Note: the PDK is modified. The flow below ran on ASAP7 with modified .lib files, in which the cells' delays, pin capacitances and power were randomly rescaled. The results are therefore not those of the original ASAP7. The other PDK files (.lef, .gds, wire RC) are unchanged.

<file path="src/rtl/display_pkg.sv">
`default_nettype none
// =============================================================================
//  Package     : display_pkg
//  Description : Shared encodings for the MM:SS BCD stopwatch.
//  Revision    : 1.0 - initial release
// =============================================================================
package display_pkg;

    typedef enum logic [1:0] {
        ST_IDLE  = 2'd0,
        ST_RUN   = 2'd1,
        ST_PAUSE = 2'd2
    } state_t;

    localparam logic [3:0] DIG_MAX_9 = 4'd9;
    localparam logic [3:0] DIG_MAX_5 = 4'd5;

    localparam logic [1:0] SEL_SEC_ONES = 2'd0;
    localparam logic [1:0] SEL_SEC_TENS = 2'd1;
    localparam logic [1:0] SEL_MIN_ONES = 2'd2;
    localparam logic [1:0] SEL_MIN_TENS = 2'd3;

    // Anything at or above the limit folds to 0, so a digit can never exceed it.
    function automatic logic [3:0] bcd_next(input logic [3:0] d, input logic [3:0] lim);
        return (d >= lim) ? 4'd0 : d + 4'd1;
    endfunction

endpackage
`default_nettype wire

</file>
<file path="src/rtl/key_debounce.sv">
`default_nettype none
// =============================================================================
//  Module      : key_debounce
//  Description : Active-low raw key -> 1-cycle press pulse. 2-FF synchroniser,
//                stable-level filter when KEY_DEBOUNCE_EN is defined, falling-edge detect.
//  Revision    : 1.0 - initial release
// =============================================================================
module key_debounce #(
    parameter int unsigned DEB_CYCLES = 1_000_000
) (
    input  logic CLK,
    input  logic RST,
    input  logic key_n,
    output logic pulse
);

    logic sync1;
    logic sync2;
    logic level;
    logic level_d;

    if (DEB_CYCLES == 0) begin : g_deb_range
        $error("key_debounce: DEB_CYCLES must be at least 1");
    end

    // Idle key level is high, so reset to released to avoid a spurious press.
    always_ff @(posedge CLK or posedge RST) begin
        if (RST) begin
            sync1 <= 1'b1;
            sync2 <= 1'b1;
        end else begin
            sync1 <= key_n;
            sync2 <= sync1;
        end
    end

`ifdef KEY_DEBOUNCE_EN
    localparam int unsigned CW = (DEB_CYCLES > 1) ? $clog2(DEB_CYCLES) : 1;
    localparam logic [CW-1:0] CNT_LAST = CW'(DEB_CYCLES - 1);

    logic [CW-1:0] cnt;
    logic          filt;

    always_ff @(posedge CLK or posedge RST) begin
        if (RST) begin
            cnt  <= '0;
            filt <= 1'b1;
        end else if (sync2 == filt) begin
            cnt <= '0;
        end else if (cnt == CNT_LAST) begin
            filt <= sync2;
            cnt  <= '0;
        end else begin
            cnt <= cnt + CW'(1);
        end
    end

    assign level = filt;
`else
    assign level = sync2;
`endif

    always_ff @(posedge CLK or posedge RST) begin
        if (RST) begin
            level_d <= 1'b1;
        end else begin
            level_d <= level;
        end
    end

    assign pulse = level_d & ~level;

endmodule
`default_nettype wire

</file>
<file path="src/rtl/bcd_time_counter.sv">
`default_nettype none
// =============================================================================
//  Module      : bcd_time_counter
//  Description : MM:SS stopwatch with start/stop and clear keys, packed BCD and
//                muxed digit outputs. Key filtering enabled by KEY_DEBOUNCE_EN.
//  Revision    : 1.0 - initial release
// =============================================================================
module bcd_time_counter
    import display_pkg::*;
#(
    parameter int unsigned TICK_DIV   = 50_000_000,
    parameter int unsigned DEB_CYCLES = 1_000_000
) (
    input  logic        CLK,
    input  logic        RST,
    input  logic        key_start_n,
    input  logic        key_clear_n,
    input  logic [1:0]  digit_sel,
    output logic [3:0]  data,
    output logic [15:0] bcd_all,
    output logic        running,
    output logic        wrap_pulse
);

    localparam int unsigned   PW         = (TICK_DIV > 1) ? $clog2(TICK_DIV) : 1;
    localparam logic [PW-1:0] PRESC_LAST = PW'(TICK_DIV - 1);

    logic          start_p;
    logic          clear_p;
    state_t        state;
    state_t        state_nxt;
    logic [PW-1:0] presc;
    logic          tick;
    logic          at_max;
    logic [3:0]    sec_ones;
    logic [3:0]    sec_tens;
    logic [3:0]    min_ones;
    logic [3:0]    min_tens;

    key_debounce #(.DEB_CYCLES(DEB_CYCLES)) u_key_start (
        .CLK   (CLK),
        .RST   (RST),
        .key_n (key_start_n),
        .pulse (start_p)
    );

    key_debounce #(.DEB_CYCLES(DEB_CYCLES)) u_key_clear (
        .CLK   (CLK),
        .RST   (RST),
        .key_n (key_clear_n),
        .pulse (clear_p)
    );

    always_ff @(posedge CLK or posedge RST) begin
        if (RST) begin
            state <= ST_IDLE;
        end else begin
            state <= state_nxt;
        end
    end

    // Clear has priority over start/stop.
    always_comb begin
        state_nxt = state;
        if (clear_p) begin
            state_nxt = ST_IDLE;
        end else if (start_p) begin
            case (state)
                ST_IDLE:  state_nxt = ST_RUN;
                ST_RUN:   state_nxt = ST_PAUSE;
                ST_PAUSE: state_nxt = ST_RUN;
                default:  state_nxt = ST_IDLE;
            endcase
        end
    end

    assign tick   = (state == ST_RUN) && (presc == PRESC_LAST);
    assign at_max = (sec_ones == DIG_MAX_9) && (sec_tens == DIG_MAX_5) &&
                    (min_ones == DIG_MAX_9) && (min_tens == DIG_MAX_5);

    // PAUSE holds the partial second so a resume continues it.
    always_ff @(posedge CLK or posedge RST) begin
        if (RST) begin
            presc <= '0;
        end else if (clear_p) begin
            presc <= '0;
        end else begin
            case (state)
                ST_RUN:   presc <= tick ? '0 : presc + PW'(1);
                ST_PAUSE: presc <= presc;
                default:  presc <= '0;
            endcase
        end
    end

    always_ff @(posedge CLK or posedge RST) begin
        if (RST) begin
            sec_ones <= 4'd0;
            sec_tens <= 4'd0;
            min_ones <= 4'd0;
            min_tens <= 4'd0;
        end else if (clear_p) begin
            sec_ones <= 4'd0;
            sec_tens <= 4'd0;
            min_ones <= 4'd0;
            min_tens <= 4'd0;
        end else if (tick) begin
            sec_ones <= bcd_next(sec_ones, DIG_MAX_9);
            if (sec_ones == DIG_MAX_9) begin
                sec_tens <= bcd_next(sec_tens, DIG_MAX_5);
                if (sec_tens == DIG_MAX_5) begin
                    min_ones <= bcd_next(min_ones, DIG_MAX_9);
                    if (min_ones == DIG_MAX_9) begin
                        min_tens <= bcd_next(min_tens, DIG_MAX_5);
                    end
                end
            end
        end
    end

    always_ff @(posedge CLK or posedge RST) begin
        if (RST) begin
            wrap_pulse <= 1'b0;
        end else begin
            wrap_pulse <= tick && at_max && !clear_p;
        end
    end

    assign bcd_all = {min_tens, min_ones, sec_tens, sec_ones};
    assign running = (state == ST_RUN);

    always_comb begin
        data = sec_ones;
        case (digit_sel)
            SEL_SEC_ONES: data = sec_ones;
            SEL_SEC_TENS: data = sec_tens;
            SEL_MIN_ONES: data = min_ones;
            SEL_MIN_TENS: data = min_tens;
            default:      data = sec_ones;
        endcase
    end

endmodule
`default_nettype wire

</file>
<file path="config.mk">
export PLATFORM = asap7
export DESIGN_NAME = bcd_time_counter
export DESIGN_NICKNAME = d
export VERILOG_FILES = /design/src/rtl/display_pkg.sv /design/src/rtl/key_debounce.sv /design/src/rtl/bcd_time_counter.sv
export SDC_FILE = /design/constraint.sdc
export NUM_CORES = 1
export LEC_CHECK = 0
export BC_NLDM_LIB_FILES = /design/modified/asap7sc7p5t_AO_RVT_FF_nldm_211120.lib /design/modified/asap7sc7p5t_INVBUF_RVT_FF_nldm_220122.lib /design/modified/asap7sc7p5t_OA_RVT_FF_nldm_211120.lib /design/modified/asap7sc7p5t_SIMPLE_RVT_FF_nldm_211120.lib /design/modified/asap7sc7p5t_SEQ_RVT_FF_nldm_220123.lib
export BUFFER_PORTS_ARGS = -buffer_cell BUFx2_ASAP7_75t_R
export CORE_MARGIN = 1.2
export CORE_UTILIZATION = 35
export CORNER = BC
export DETAILED_ROUTE_END_ITERATION = 7
export GPL_ROUTABILITY_DRIVEN = 0
export PLACE_DENSITY = 0.59
export SYNTH_ARGS = -nofsm -noshare
export SYNTH_HDL_FRONTEND = slang
export SYNTH_SLANG_ARGS = --single-unit
</file>
<file path="constraint.sdc">
# times in ps, capacitances in fF
create_clock -name CLK -period 550 [get_ports CLK]
set_input_delay 55 -clock CLK [delete_from_list [all_inputs] [get_ports CLK]]
set_output_delay 55 -clock CLK [all_outputs]
set_load 0.5 [all_outputs]
</file>
<file path="asap7_excerpts/config.mk">
# Excerpt of asap7/config.mk
# The design's config.mk overrides what is set with ?=.
export DONT_USE_CELLS          = *x1p*_ASAP7* *xp*_ASAP7*
export DONT_USE_CELLS          += SDF* ICG*
export IO_PLACER_H             ?= M4
export IO_PLACER_V             ?= M5
export PLACE_DENSITY ?= 0.60
export MIN_ROUTING_LAYER       ?= M2
export MIN_CLK_ROUTING_LAYER   ?= M4
export MAX_ROUTING_LAYER       ?= M7
</file>
<file path="asap7_excerpts/tech.lef">
# Excerpt of asap7/lef/asap7_tech_1x_201209.lef
LAYER M2
  TYPE ROUTING ;
  DIRECTION HORIZONTAL ;
  WIDTH 0.018 ;
  PITCH 0.045 0.036 ;
END M2
LAYER M3
  TYPE ROUTING ;
  DIRECTION VERTICAL ;
  PITCH 0.036 ;
  WIDTH 0.018 ;
END M3
LAYER M4
  TYPE ROUTING ;
  DIRECTION HORIZONTAL ;
  PITCH 0.048 ;
  WIDTH 0.024 ;
END M4
LAYER M5
  TYPE ROUTING ;
  DIRECTION VERTICAL ;
  PITCH 0.048 ;
  WIDTH 0.024 ;
END M5
LAYER M6
  TYPE ROUTING ;
  DIRECTION HORIZONTAL ;
  PITCH 0.064 ;
  WIDTH 0.032 ;
END M6
LAYER M7
  TYPE ROUTING ;
  DIRECTION VERTICAL ;
  PITCH 0.064 ;
  WIDTH 0.032 ;
  TYPE ROUTING ;
  DIRECTION VERTICAL ;
END M7
# Excerpt of asap7/lef/asap7sc7p5t_28_R_1x_220121a.lef
SITE asap7sc7p5t
  CLASS CORE ;
  SIZE 0.054 BY 0.270 ;
END asap7sc7p5t
</file>
<file path="asap7_excerpts/setRC.tcl">
# Excerpt of asap7/setRC.tcl
# kohm/um and fF/um, for estimates until the routed wires are extracted.
set_layer_rc -layer M2 -resistance 4.62311E-02 -capacitance 1.84542E-01
set_layer_rc -layer M3 -resistance 3.63251E-02 -capacitance 1.53955E-01
set_layer_rc -layer M4 -resistance 2.03083E-02 -capacitance 1.89434E-01
set_layer_rc -layer M5 -resistance 1.93005E-02 -capacitance 1.71593E-01
set_layer_rc -layer M6 -resistance 1.18619E-02 -capacitance 1.76146E-01
set_layer_rc -layer M7 -resistance 1.25311E-02 -capacitance 1.47030E-01
set_wire_rc -signal -resistance 3.23151E-02 -capacitance 1.73323E-01
set_wire_rc -clock -resistance 5.13971E-02 -capacitance 1.44549E-01
</file>
<file path="asap7_excerpts/modified/cells.lib">
/* modified .lib: these are not the original PDK's values */
/* An excerpt, not the whole library; the values are the modified ones that the flow read. It holds,
   for a selection of cell families, the type with the most instances after synthesis of the first
   run. Some cells of the worst setup path after layout of the first run are included. Some of that
   path's arcs have their delay table, with only the index points near the path's slews and loads.
   Where several tables fit an arc's edges, the slowest sets its delay; tables that set no delay on
   this path are left out. Further tables are examples, with their first few index points only.
   Units and nominal conditions, the same in each file, are given once. Everything else is left out.
   */
/* /design/modified/asap7sc7p5t_AO_RVT_FF_nldm_211120.lib (modified) */
library (asap7sc7p5t_AO_RVT_FF_nldm_211120) {
  delay_model : table_lookup;
  capacitive_load_unit (1,ff);
  leakage_power_unit : "1pW";
  time_unit : "1ps";
  voltage_unit : "1V";
  nom_voltage : 0.77;
  lu_table_template (delay_template_7x7_x1) {
    variable_1 : input_net_transition;
    variable_2 : total_output_net_capacitance;
  }
  cell (AO21x1_ASAP7_75t_R) {
    area : 0.08748;
    leakage_power () {
      value : 53.3098;
    }
    pin (Y) {
      direction : output;
      function : "(A1 * A2) + (B)";
      timing () {
        related_pin : "A1";
        timing_sense : positive_unate;
        timing_type : combinational;
        cell_rise (delay_template_7x7_x1) {
          index_1 ("5, 10");
          index_2 ("0.72, 1.44");
          values ( \
            "15.5049, 18.3653", \
            "16.6089, 19.4739" \
          );
        }
      }
    }
    pin (A1) {
      direction : input;
      capacitance : 0.644808;
    }
    pin (A2) {
      direction : input;
      capacitance : 0.65954;
    }
    pin (B) {
      direction : input;
      capacitance : 0.659842;
    }
  }
}
/* /design/modified/asap7sc7p5t_INVBUF_RVT_FF_nldm_220122.lib (modified) */
library (asap7sc7p5t_INVBUF_RVT_FF_nldm_211120) {
  lu_table_template (delay_template_7x7_x1) {
    variable_1 : input_net_transition;
    variable_2 : total_output_net_capacitance;
  }
  power_lut_template (power_template_7x7_x1) {
    variable_1 : input_transition_time;
    variable_2 : total_output_net_capacitance;
  }
  cell (BUFx2_ASAP7_75t_R) {
    area : 0.0729;
    leakage_power () {
      value : 85.239;
    }
    pin (Y) {
      direction : output;
      function : "A";
      timing () {
        related_pin : "A";
        timing_sense : positive_unate;
        timing_type : combinational;
        cell_rise (delay_template_7x7_x1) {
          index_1 ("5, 10");
          index_2 ("1.44, 2.88, 5.76");
          values ( \
            "19.5062, 23.0216, 29.2553", \
            "21.85, 25.3565, 31.594" \
          );
        }
      }
    }
    pin (A) {
      direction : input;
      capacitance : 0.41547;
    }
  }
  cell (INVx1_ASAP7_75t_R) {
    area : 0.04374;
    leakage_power () {
      value : 24.7883;
    }
    pin (Y) {
      direction : output;
      function : "!A";
      timing () {
        related_pin : "A";
        timing_sense : negative_unate;
        timing_type : combinational;
        cell_rise (delay_template_7x7_x1) {
          index_1 ("5, 10, 20");
          index_2 ("0.72, 1.44");
          values ( \
            "8.33986, 11.511", \
            "10.7132, 14.2113", \
            "14.0719, 18.7185" \
          );
        }
      }
      internal_power () {
        related_pin : "A";
        rise_power (power_template_7x7_x1) {
          index_1 ("5, 10");
          index_2 ("0.72, 1.44, 2.88");
          values ( \
            "0.134258, 0.138273, 0.141568", \
            "0.129267, 0.131684, 0.13413" \
          );
        }
      }
    }
    pin (A) {
      direction : input;
      capacitance : 0.60167;
    }
  }
}
/* /design/modified/asap7sc7p5t_OA_RVT_FF_nldm_211120.lib (modified) */
library (asap7sc7p5t_OA_RVT_FF_nldm_211120) {
  lu_table_template (delay_template_7x7_x1) {
    variable_1 : input_net_transition;
    variable_2 : total_output_net_capacitance;
  }
  power_lut_template (power_template_7x7_x1) {
    variable_1 : input_transition_time;
    variable_2 : total_output_net_capacitance;
  }
  cell (OA211x2_ASAP7_75t_R) {
    area : 0.11664;
    leakage_power () {
      value : 75.8103;
    }
    pin (Y) {
      direction : output;
      function : "(A1 * B * C) + (A2 * B * C)";
      timing () {
        related_pin : "C";
        timing_sense : positive_unate;
        timing_type : combinational;
        when : "(A1 * A2 * B)";
        cell_fall (delay_template_7x7_x1) {
          index_1 ("40, 80, 160");
          index_2 ("1.44, 2.88");
          values ( \
            "73.016, 78.485", \
            "95.5663, 101.385", \
            "128.303, 134.705" \
          );
        }
      }
      internal_power () {
        related_pin : "C";
        when : "(!A1 * A2 * B)";
        rise_power (power_template_7x7_x1) {
          index_1 ("5, 10, 20");
          index_2 ("1.44, 2.88");
          values ( \
            "0.326526, 0.335062", \
            "0.323498, 0.331745", \
            "0.319739, 0.326707" \
          );
        }
      }
    }
    pin (A1) {
      direction : input;
      capacitance : 0.476226;
    }
    pin (A2) {
      direction : input;
      capacitance : 0.501969;
    }
    pin (B) {
      direction : input;
      capacitance : 0.384575;
    }
    pin (C) {
      direction : input;
      capacitance : 0.39359;
    }
  }
  cell (OAI21x1_ASAP7_75t_R) {
    area : 0.11664;
    pin (Y) {
      direction : output;
      function : "(!A1 * !A2) + (!B)";
      timing () {
        related_pin : "A1";
        timing_sense : negative_unate;
        timing_type : combinational;
        cell_fall (delay_template_7x7_x1) {
          index_1 ("20, 40");
          index_2 ("11.52, 23.04, 46.08");
          values ( \
            "57.135, 100.127, 185.695", \
            "64.6831, 107.651, 193.259" \
          );
        }
      }
    }
    pin (A1) {
      direction : input;
      capacitance : 1.0905;
    }
    pin (A2) {
      direction : input;
      capacitance : 0.94945;
    }
    pin (B) {
      direction : input;
      capacitance : 1.21342;
    }
  }
}
/* /design/modified/asap7sc7p5t_SIMPLE_RVT_FF_nldm_211120.lib (modified) */
library (asap7sc7p5t_SIMPLE_RVT_FF_nldm_250407) {
  lu_table_template (delay_template_7x7) {
    variable_1 : input_net_transition;
    variable_2 : total_output_net_capacitance;
  }
  cell (AND3x1_ASAP7_75t_R) {
    area : 0.08748;
    cell_leakage_power : 31.5963;
    leakage_power () {
      value : 31.5963;
    }
    pin (Y) {
      direction : output;
      function : "(A * B * C)";
    }
    pin (A) {
      direction : input;
      capacitance : 0.679455;
    }
    pin (B) {
      direction : input;
      capacitance : 0.636945;
    }
    pin (C) {
      direction : input;
      capacitance : 0.671234;
    }
  }
  cell (AND4x1_ASAP7_75t_R) {
    area : 0.10206;
    pin (Y) {
      direction : output;
      function : "(A * B * C * D)";
      timing () {
        related_pin : "B";
        timing_sense : positive_unate;
        timing_type : combinational;
        cell_rise (delay_template_7x7) {
          index_1 ("40, 80");
          index_2 ("0.72, 1.44");
          values ( \
            "38.1627, 42.4585", \
            "44.8913, 49.2816" \
          );
        }
      }
    }
    pin (A) {
      direction : input;
      capacitance : 0.683894;
    }
    pin (B) {
      direction : input;
      capacitance : 0.638413;
    }
    pin (C) {
      direction : input;
      capacitance : 0.636595;
    }
    pin (D) {
      direction : input;
      capacitance : 0.655258;
    }
  }
  cell (NAND2x1_ASAP7_75t_R) {
    area : 0.08748;
    cell_leakage_power : 56.2276;
    leakage_power () {
      value : 56.2276;
    }
    pin (Y) {
      direction : output;
      function : "(!A) + (!B)";
      timing () {
        related_pin : "A";
        timing_sense : negative_unate;
        timing_type : combinational;
        cell_rise (delay_template_7x7) {
          index_1 ("5, 10");
          index_2 ("0.72, 1.44, 2.88");
          values ( \
            "12.4855, 15.7091, 21.9754", \
            "15.1243, 18.3672, 24.6761" \
          );
        }
      }
    }
    pin (A) {
      direction : input;
      capacitance : 1.06819;
    }
    pin (B) {
      direction : input;
      capacitance : 1.06974;
    }
  }
  cell (NOR2x1_ASAP7_75t_R) {
    area : 0.08748;
    cell_leakage_power : 24.3126;
    leakage_power () {
      value : 24.3126;
    }
    pin (Y) {
      direction : output;
      function : "(!A * !B)";
      timing () {
        related_pin : "A";
        timing_sense : negative_unate;
        timing_type : combinational;
        cell_rise (delay_template_7x7) {
          index_1 ("5, 10");
          index_2 ("0.72, 1.44, 2.88");
          values ( \
            "8.92376, 11.4083, 16.2677", \
            "10.5267, 13.0905, 17.9742" \
          );
        }
      }
    }
    pin (A) {
      direction : input;
      capacitance : 0.838869;
    }
    pin (B) {
      direction : input;
      capacitance : 0.850226;
    }
  }
  cell (OR4x1_ASAP7_75t_R) {
    area : 0.10206;
    cell_leakage_power : 53.9492;
    leakage_power () {
      value : 53.9492;
    }
    pin (Y) {
      direction : output;
      function : "(A) + (B) + (C) + (D)";
      timing () {
        related_pin : "A";
        timing_sense : positive_unate;
        timing_type : combinational;
        cell_rise (delay_template_7x7) {
          index_1 ("5, 10, 20");
          index_2 ("0.72, 1.44, 2.88");
          values ( \
            "14.9023, 17.9792, 23.7497", \
            "17.0315, 20.1122, 25.8996", \
            "19.9667, 23.1087, 28.9454" \
          );
        }
      }
    }
    pin (A) {
      direction : input;
      capacitance : 0.479559;
    }
    pin (B) {
      direction : input;
      capacitance : 0.447961;
    }
    pin (C) {
      direction : input;
      capacitance : 0.447004;
    }
    pin (D) {
      direction : input;
      capacitance : 0.460223;
    }
  }
  cell (TIEHIx1_ASAP7_75t_R) {
    area : 0.04374;
    cell_leakage_power : 0.769713;
    leakage_power () {
      value : 0.769713;
    }
    pin (H) {
      direction : output;
      function : "1";
    }
  }
  cell (XNOR2x2_ASAP7_75t_R) {
    area : 0.16038;
    cell_leakage_power : 103.425;
    leakage_power () {
      value : 103.425;
    }
    pin (Y) {
      direction : output;
      function : "(A * B) + (!A * !B)";
      timing () {
        related_pin : "A";
        timing_sense : non_unate;
        timing_type : combinational;
        cell_rise (delay_template_7x7) {
          index_1 ("5, 10, 20");
          index_2 ("1.44, 2.88, 5.76");
          values ( \
            "23.4309, 25.9931, 30.5931", \
            "24.7365, 27.3048, 31.9001", \
            "27.0216, 29.5866, 34.1938" \
          );
        }
      }
    }
    pin (A) {
      direction : input;
      capacitance : 0.919904;
    }
    pin (B) {
      direction : input;
      capacitance : 0.862189;
    }
  }
}
/* /design/modified/asap7sc7p5t_SEQ_RVT_FF_nldm_220123.lib (modified) */
library (asap7sc7p5t_SEQ_RVT_FF_nldm_220123) {
  lu_table_template (delay_template_7x7) {
    variable_1 : input_net_transition;
    variable_2 : total_output_net_capacitance;
  }
  power_lut_template (passive_power_template_7x1) {
    variable_1 : input_transition_time;
  }
  cell (DFFASRHQNx1_ASAP7_75t_R) {
    area : 0.37908;
    leakage_power () {
      value : 106.776;
    }
    pin (QN) {
      direction : output;
      function : "IQN";
      timing () {
        related_pin : "CLK";
        timing_sense : non_unate;
        timing_type : rising_edge;
        cell_rise (delay_template_7x7) {
          index_1 ("10, 20, 40");
          index_2 ("2.88, 5.76");
          values ( \
            "66.4884, 79.9381", \
            "70.2521, 83.7059", \
            "75.7125, 89.1653" \
          );
        }
      }
    }
    pin (CLK) {
      direction : input;
      capacitance : 0.472963;
      internal_power () {
        when : "(!D * !RESETN * !SETN * !QN)";
        rise_power (passive_power_template_7x1) {
          index_1 ("5, 10, 20");
          values ( \
            "0.277635, 0.273618, 0.269727" \
          );
        }
      }
    }
    pin (D) {
      direction : input;
      capacitance : 0.586023;
    }
    pin (RESETN) {
      direction : input;
      capacitance : 0.754734;
    }
    pin (SETN) {
      direction : input;
      capacitance : 1.09459;
    }
    ff (IQN,IQNN) {
      clear : "!SETN";
      clocked_on : "CLK";
      next_state : "!D";
      preset : "!RESETN";
    }
  }
}
</file>
The following results are with the modified .lib, not the original.
Word-level counts from Yosys, hierarchy flattened
Cells that the tools add are included.

cells by class
  bitwise operators = 4
  reductions and logical operators = 18
  magnitude comparators = 4
  eq/ne operators = 11
  $add $sub $neg = 5
  muxes and demuxes = 25

operators with widths
  cell                                                                                  count
  4-bit 2-to-1 mux                                                                      18
  26-bit 2-to-1 mux                                                                     2
  26-bit one-hot mux with 2 select lines                                                1
  26-bit by 1-bit adder with 26-bit output (second input constant)                      1
  26-bit equality test (second input constant)                                          1
  4-bit by 1-bit adder with 4-bit output (second input constant)                        4
  4-bit one-hot mux with 4 select lines                                                 1
  2-bit nonzero test                                                                    5
  4-bit by 3-bit equality test with 1-bit output (second input constant)                2
  4-bit equality test (second input constant)                                           2
  4-bit by 3-bit greater-or-equal comparator with 1-bit output (second input constant)  2
  4-bit greater-or-equal comparator (second input constant)                             2
  2-bit equality test (second input constant)                                           3
  1-bit logical AND                                                                     6
  2-bit by 1-bit equality test with 1-bit output (second input constant)                2
  2-bit logical NOT                                                                     2
  2-bit 2-to-1 mux                                                                      2
  2-bit one-hot mux with 2 select lines                                                 1
  4-bit AND reduction                                                                   1
  3-bit AND reduction                                                                   1
  1-bit bitwise AND                                                                     2
  2-bit != test (second input constant)                                                 1
  1-bit NOT                                                                             2
  2-bit AND reduction                                                                   1
  2 further kinds                                                                       2

storage, ports and cells
  register bits = 51
  output and inout bits = 22

Logic depth before layout (Yosys ltp)
Gate-level depths: netlist of the first run.

  depth in word-level cells = 7
  depth in mapped cells = 8
  depth with buffers taken out = 5

By module
From an unflattened synthesis of the first run, not the netlist that was laid out.

unflattened totals
  cells, all modules = 292
  area, all modules = 41.057 µm²

modules (own cells, without submodules)
  module            instances  cells each  area an instance (µm²)
  bcd_time_counter  1          276         38.054
  key_debounce      2          8           1.502

Worst setup path before layout of the first run
OpenSTA, ideal clock, no wires.

  path type = flip-flop to flip-flop
  start point = register presc[10]
  end point = register sec_ones[2]
  path buffers = 3
  stages on the path, launching flop included = 9
  clock period less this slack = 333.5 ps
  setup slack = 216.5 ps
  arrival = 312.1 ps
  path through = DFFASRHQNx1 > BUFx6f > AND4x1 > AND5x1 > AND4x1 > BUFx4f > BUFx6f > AND4x1 > OA31x2

between the ends
  longest elaborated chain between the ends = 3

RTL lines
  item                                 RTL line                 text
  start, declared                      bcd_time_counter.sv:32   logic [PW-1:0] presc;
  start signal, assigned               bcd_time_counter.sv:89   ST_RUN: presc <= tick ? '0 : presc + PW'(1);
  start signal, assigned               bcd_time_counter.sv:90   ST_PAUSE: presc <= presc;
  26-bit equality test                 bcd_time_counter.sv:77   assign tick = (state == ST_RUN) && (presc == PRESC_LAST);
  1-bit logical AND                    bcd_time_counter.sv:77
  2-bit nonzero test (no source line)  n/a
  end signal, assigned                 bcd_time_counter.sv:108  sec_ones <= bcd_next(sec_ones, DIG_MAX_9);
  end, declared                        bcd_time_counter.sv:35   logic [3:0] sec_ones;

Every way passes these cells.
A chain may end at the register's enable or synchronous reset.

Worst setup path after layout of the first run
  start point = register presc[8]
  end point = register presc[13]

between the ends
  longest elaborated chain between the ends = 5
  elaborated cells between the ends (all ways) = 6
  classes of those cells = 1 x add/sub; 1 x eq/ne; 3 x mux; 1 x reduce/logical

RTL lines
  item                                                                              RTL line                text
  branches (longest 2 deep; another with 26-bit by 1-bit adder with 26-bit output)  n/a
  26-bit 2-to-1 mux *                                                               bcd_time_counter.sv:89
  26-bit one-hot mux with 2 select lines *                                          bcd_time_counter.sv:88  case (state)
  26-bit 2-to-1 mux *                                                               bcd_time_counter.sv:85  end else if (clear_p) begin

Every way passes the cells marked *.

Use of the excerpt's cells after synthesis of the first run
instances and area
  cell type         count  area of all instances (µm²)
  DFFASRHQNx1       49     18.575
  INVx1             41     1.793
  BUFx2             21     1.531
  OA211x2           20     2.333
  NOR2x1            18     1.575
  AO21x1            17     1.487
  NAND2x1           17     1.487
  AND3x1            16     1.400
  OAI21x1           11     1.283
  OR4x1             10     1.021
  AND4x1            9      0.919
  XNOR2x2           4      0.642
  TIEHIx1           1      0.044
  other types (17)  90     9.739
  all cells         324    43.827

Worst setup path after layout of the first run, arc by arc
With extracted wires. A load is pins plus wire; the timer also models wire resistance, so a delay can differ from the table's value at that load.

start of the path
  path type = flip-flop to flip-flop
  clock arrival at the launching flip-flop = 67.9 ps

arcs
  cell type    pins       edges         wire delay to the input (ps)  slew at the input (ps)  fanout  load capacitance (fF)  cell delay (ps)
  DFFASRHQNx1  CLK to QN  rise to rise  0.0                           30.6                    5       4.59                   80.8
  AND4x1       B to Y     rise to rise  0.8                           54.0                    1       0.65                   40.1
  AND5x1       E to Y     rise to rise  0.0                           15.3                    1       0.82                   44.6
  AND4x2       C to Y     rise to rise  0.1                           19.4                    5       4.71                   50.2
  OAI21x1      A1 to Y    rise to fall  0.3                           33.2                    20      13.86                  68.6
  OA211x2      C to Y     fall to fall  6.0                           132.1                   1       0.64                   113.4

end of the path
  arrival = 472.9 ps
  data required time = 610.7 ps
  setup slack = 137.8 ps

The following results are with the modified .lib, not the original.
==> qor.yml, run 1 <==
grt_pass1_wl_mm: 1.354
path_clk_slew_ps: 31
core_um2: 120.1
placedCellCount: 452
slew_viol_final: 0
diodes: 0
ctsLongestPathBuffers: 2
die-width_um: 13.59
place_area_um2: 47.91
setup_viol: 0
power.total_uw: 200.5
insertion_delay_ps: 68
final_area_um2: 49.38
drt-total-wl_um: 804
synth_compound_area_frac: 0.2023
critPathKind: "register to register"
rsz0062_at_grt: "no"
die-height_um: 13.59
hold_viol_final: 0
ys_seq_area_frac: 0.4238
drt_iter0_markers: 52
arrival_ps: 473
min_period_over_period: 0.7494
reg2reg_to: "presc[13]"
path_cells: "AND4x1, AND5x1, AND4x2, OAI21x1, OA211x2"
tightestPinTransition_ps: 207.4
start_util: 0.3648
worstRegToRegCells: 5
r2r_start: "presc[8]"
grt_pass1_vias: 2856
cts_setup_buffers: 0
final_cells: 464
wl_per_cell_um: 1.733
layout_setup_ws_ps: 137.8
holdWs_ps: 8.738
gr-total-overflow: 0
status: "completed"
relSlewSlack: 0.3520
root_buffer: "BUFx4"
syn_inst: 324
drive_above_1_share: 0.2786
via_per_inst: 6.681
final_nets: 389
antenna_left: 0
cts.sinks: 49
synth_comb_area_leader: "simple AND/OR/NAND/NOR gates"
synth_ff_type: "DFFASRHQNx1"
post-dp-hpwl_um: 576.1
dieArea_um2: 184.7
min_period_ps: 412.2
synth_simple_gate_area_frac: 0.2502
synthMostInstantiatedCell: "DFFASRHQNx1"
path_buf_inv: 0
ctsResizeCount: 0
ys_warn_count: 1
rows: 40
synth_common_cells: "49 x DFFASRHQNx1, 41 x INVx1, 21 x BUFx2, 20 x OA211x2, 19 x OA21x2"
vias: 3100
vdd_drop_max_mv: 1.775
worstPathMaxFanout: 20
dp_slack_ps: 141.9
powerDensity_mw_per_mm2: 4059
synth_area_leaders: "DFFASRHQNx1 42%, OA211x2 5.3%, OA21x2 4.4%, INVx1 4.1%, AND5x1 3.7%"
leakage_nw: 15.75
synth.distinct_cells: 30
track_usage: 0.05645
final_util: 0.4110
maxCapViolations: 0
synth-async-reset-ratio: 1.000
htreeDepth: 2
hold_path_class: "primary input to async pin"
firstDrtPassIters: 4
drc_errors: 0
timing.fmax_mhz: 2426
yosys.area_share.adder: 0
synth_area_um2: 43.83
critPathMaxStageDelay_ps: 113
crit_family: "compound AO/OA/AOI/OAI gates"
yosys_register_bits: 49
io_pins: 28
worstSetupEndpointType: "register"
critical_path_required_ps: 611
cts_buffers: 5
reg2reg_slack_ps: 138
synth_top_cell_by_area: "DFFASRHQNx1"
tns_ps: 0
critPathSlowestCell: "OA211x2"
start_kind: "register"
syn_to_final_growth_pct: 12.68
syn_avg_cell_area_um2: 0.1353
skew_ps: 4.134
grt_max_degree: 27
synth_xor_area_frac: 0.02196
cts.hold.buffers_added: 4
cts_tree: "done"
io_buffers: 25
synth_top_area_share: 0.4238
==> cell usage in the layout (no fill, tap or decap), drive strengths merged <==
cell	synthesis	layout
TIELO	1	2
OR3	10	10
NOR2	18	18
AND2	10	10
XOR2	2	2
OA31	1	1
AND3	16	16
NOR3	2	2
AOI21	12	12
OA21	19	19
DFFASRHQN	49	49
NAND2	17	17
OA211	20	20
OAI21	11	11
BUF	30	40
INV	41	42
OR2	7	7
TIEHI	1	49
XNOR2	4	4
OR4	10	10
AND5	14	14
AOI221	1	1
OR5	1	1
AO21	17	17
AND4	10	10
==> power by group <==
part | leakage (nW) | total, mW | internal [mW] | switching, mW
Clock | 0.998 | 0.102 | 0.0582 | 0.0433
Combinational | 11.9 | 0.0292 | 0.0110 | 0.0182
Sequential | 2.81 | 0.0697 | 0.0673 | 0.00233
Total | 15.8 | 0.200 | 0.137 | 0.0639
==> cell families after synthesis <==
kind of cell,Yosys count
other,2
DFF,49
and+or+nand+nor,115
buffers and inverters,71
AOI/OAI and AO/OA,81
xor gates and xnor gates,6
==> registers in the layout, summed over array words and instances, names as in the netlist, 2 cells and up <==
signal	cells
sec_ones	4
min_ones	4
sec_tens	3
min_tens	3
presc	26
state	2
==> area by class of cell <==
type	count	area (µm²)
tie cells	51	2.231
fillers	597	70.76
well taps	80	2.333
repair buffers	33	2.464
inverters	41	1.808
clock buffers	7	1.094
flip-flops and latches	49	18.57
clock inverters	1	0.08748
multi-input cells	202	20.79
==> how the worst max path moves through the flow <==
stage	startpoint	end	slack, ps	cells after the start
after floorplan	presc[10]	sec_ones[2]	216	8
after global placement	presc[10]	presc[18]	148	5
after detailed placement	presc[10]	presc[24]	142	5
after CTS	presc[10]	presc[24]	138	5
after global routing	presc[10]	presc[24]	125	5
final	presc[8]	presc[13]	138	5
==> metal layers <==
metal / global-route usage / share of wire / routed length (µm)
M2: 0.1332 / 0.41 / 328
M3: 0.1101 / 0.50 / 399
M4: 0.02077 / 0.071 / 57
M5: 0.01220 / 0.022 / 18
M6: 0 / 0 / 0
M7: 0 / 0 / 0
(Power assumes the default switching activity.)
==> run 2, diff against run 1 <==
- clock period: 550 -> 410 ps (I/O delays scaled with it)
The following results are with the modified .lib, not the original.
==> qor.yml, run 2 (synthesized netlist as in run 1, its figures left out) <==
nFillCells: 622  # +4.2%
drt_iter0_markers: 67  # +29%
relSlewSlack: 0.5823  # +0.2303
maxCapViolations: 0  # unchanged
worstPathMaxFanout: 16  # -20%
die-width_um: 13.59  # unchanged
cts_tree: "done"
io_pins: 28  # unchanged
critPathKind: "register to register"
track_usage: 0.05546  # -0.0009913
rsz0062_at_grt: "no"
cts_setup_buffers: 0  # unchanged
seqCellArea_um2: 18.57  # unchanged
drt-total-wl_um: 802  # -0.25%
setup_viol: 0  # unchanged
core_um2: 120.1  # unchanged
tightestPinTransition_ps: 133.7  # -73.70 ps
insertion_delay_ps: 67  # about the same
seqPwrFrac: 0.350  # +0.003
clkPwrFrac: 0.487  # -0.020
dieArea_um2: 184.7  # unchanged
grt_pass1_wl_mm: 1.340  # -1.0%
hold_viol_final: 0  # unchanged
cts.sinks: 49  # unchanged
switching_share: 0.3271  # +0.008339
worstSetupEndpointType: "register"
grt_max_degree: 29  # +7.4%
final_cell_mix: "49 x DFFASRHQNx1, 49 x TIEHIx1, 40 x INVx1"
final_nets: 399  # +2.6%
ctsLongestPathBuffers: 2  # unchanged
internal_power_uw: 179.2  # +31%
regMostFlops: "presc"
pwr-share-comb: 0.163  # +0.017
min_period_ps: 377.8  # -34.43 ps
largest_reg_flops: 26  # unchanged
wl_per_cell_um: 1.692  # -2.4%
min_period_over_period: 0.9214  # +0.1719
arrival_ps: 439  # -34 ps
root_buffer: "BUFx4"
htreeDepth: 2  # unchanged
via_per_inst: 6.481  # -3.0%
leakage_nw: 16.92  # +7.4%
slew_viol_final: 0  # unchanged
start_kind: "register"
status: "completed"
cts_buffers: 5  # unchanged
multiInputGateArea_um2: 20.79  # unchanged
vdd_drop_max_mv: 2.434  # +37%
critical_path_required_ps: 471  # -139 ps
start_util: 0.3648  # unchanged
vias: 3072  # -0.90%
skew_ps: 3.984  # -0.1500 ps
tns_ps: 0  # unchanged
drc_errors: 0  # unchanged
holdWs_ps: 5.848  # -2.890 ps
timing.fmax_mhz: 2647  # +9.1%
io_buffers: 25  # unchanged
diodes: 0  # unchanged
path_clk_slew_ps: 31  # about the same
firstDrtPassIters: 3  # -1
top_regs: "presc (26), min_ones (4), sec_ones (4)"
final_util: 0.4183  # +0.007281
hold_path_class: "primary input to register"
drive_above_1_share: 0.2970  # +0.01831
post-dp-hpwl_um: 589.1  # +2.3%
switchingPower_uw: 87.11  # +36%
antenna_left: 0  # unchanged
powerDensity_mw_per_mm2: 5299  # +31%
syn_to_final_growth_pct: 14.67
grt_pass1_vias: 2864  # +0.28%
die-height_um: 13.59  # unchanged
gr-total-overflow: 0  # unchanged
rows: 40  # unchanged
-- run 2: changes by cell type in the layout (fill, tap and decap cells not counted) --
cell	before	now
BUFx3	4	12
BUFx2	29	30
INVx5	0	1
-- run 2: cell type report --
type                    instances  share of cell area
multi-input cells             202              0.4137
flip-flops and latches         49              0.3696
repair buffers                 43             0.06730
well taps                      80             0.04642
tie cells                      51             0.04439
inverters                      41             0.03597
clock buffers                   6             0.01886
clock inverters                 2            0.003771
-- run 2: critical path, stage by stage (launching register included) --
cell	delay (ps)
DFFASRHQNx1	75
AND4x1	39
AND5x1	44
AND4x2	50
OAI21x1	59
OA211x2	103
-- run 2: worst paths after layout --
| kind | startpoint | to | slack, ps | cells past startpoint |
|---|---|---|---|---|
| max | presc[7] | presc[12] | 32 | 5 |
| min | key_clear_n | u_key_clear.sync1 | 6 | 3 |
| max reg2reg | presc[7] | presc[12] | 32 | 5 |
| min reg2reg | u_key_start.sync1 | u_key_start.level | 46 | 1 |
| max in group asynchronous | RST | presc[10] | 294 | 4 |
| min in group asynchronous | RST | wrap_pulse | 10 | 3 |
-- run 2: power by group through the flow --
| stage | logic (mW) | registers (mW) | clock network (mW) |
|---|---|---|---|
| final | 0.0434 | 0.0931 | 0.130 |
| after global routing | 0.0467 | 0.0935 | 0.136 |
| after CTS | 0.0439 | 0.0932 | 0.132 |
| after detailed placement | 0.0428 | 0.0961 | 0 |
| after global placement | 0.0426 | 0.0960 | 0 |
| after floorplan | 0.0354 | 0.0955 | 0 |
-- run 2: metal layers --
metal | up-vias | wire length, µm | GRT usage
M7 | - | 0 | 0
M1 | 1202 | - | -
M2 | 1737 | 329 | 0.1275
M5 | 0 | 17 | 0.01311
M6 | 0 | 0 | 0
M3 | 109 | 408 | 0.1136
M4 | 24 | 47 | 0.01596
-- run 2: per-stage QoR --
| step | instance area, µm² | instances | total power, mW | setup WS (ps) |
|---|---|---|---|---|
| detailed placement | 48.76 | 461 | 0.1389 | 36.60 |
| CTS | 50.26 | 474 | 0.2692 | 31.18 |
| global placement | 48.76 | 461 | 0.1387 | 43.25 |
| global route | 50.26 | 474 | 0.2766 | 17.63 |
| floorplan | 45.97 | 373 | 0.1310 | 76.49 |
| finish | 50.26 | 474 | 0.2663 | 32.23 |
-- run 2: what timing repair did --
item	4_1_cts	5_1_grt
hold endpoints to repair	17	0
gates resized for setup	0	0
hold buffers	5	0
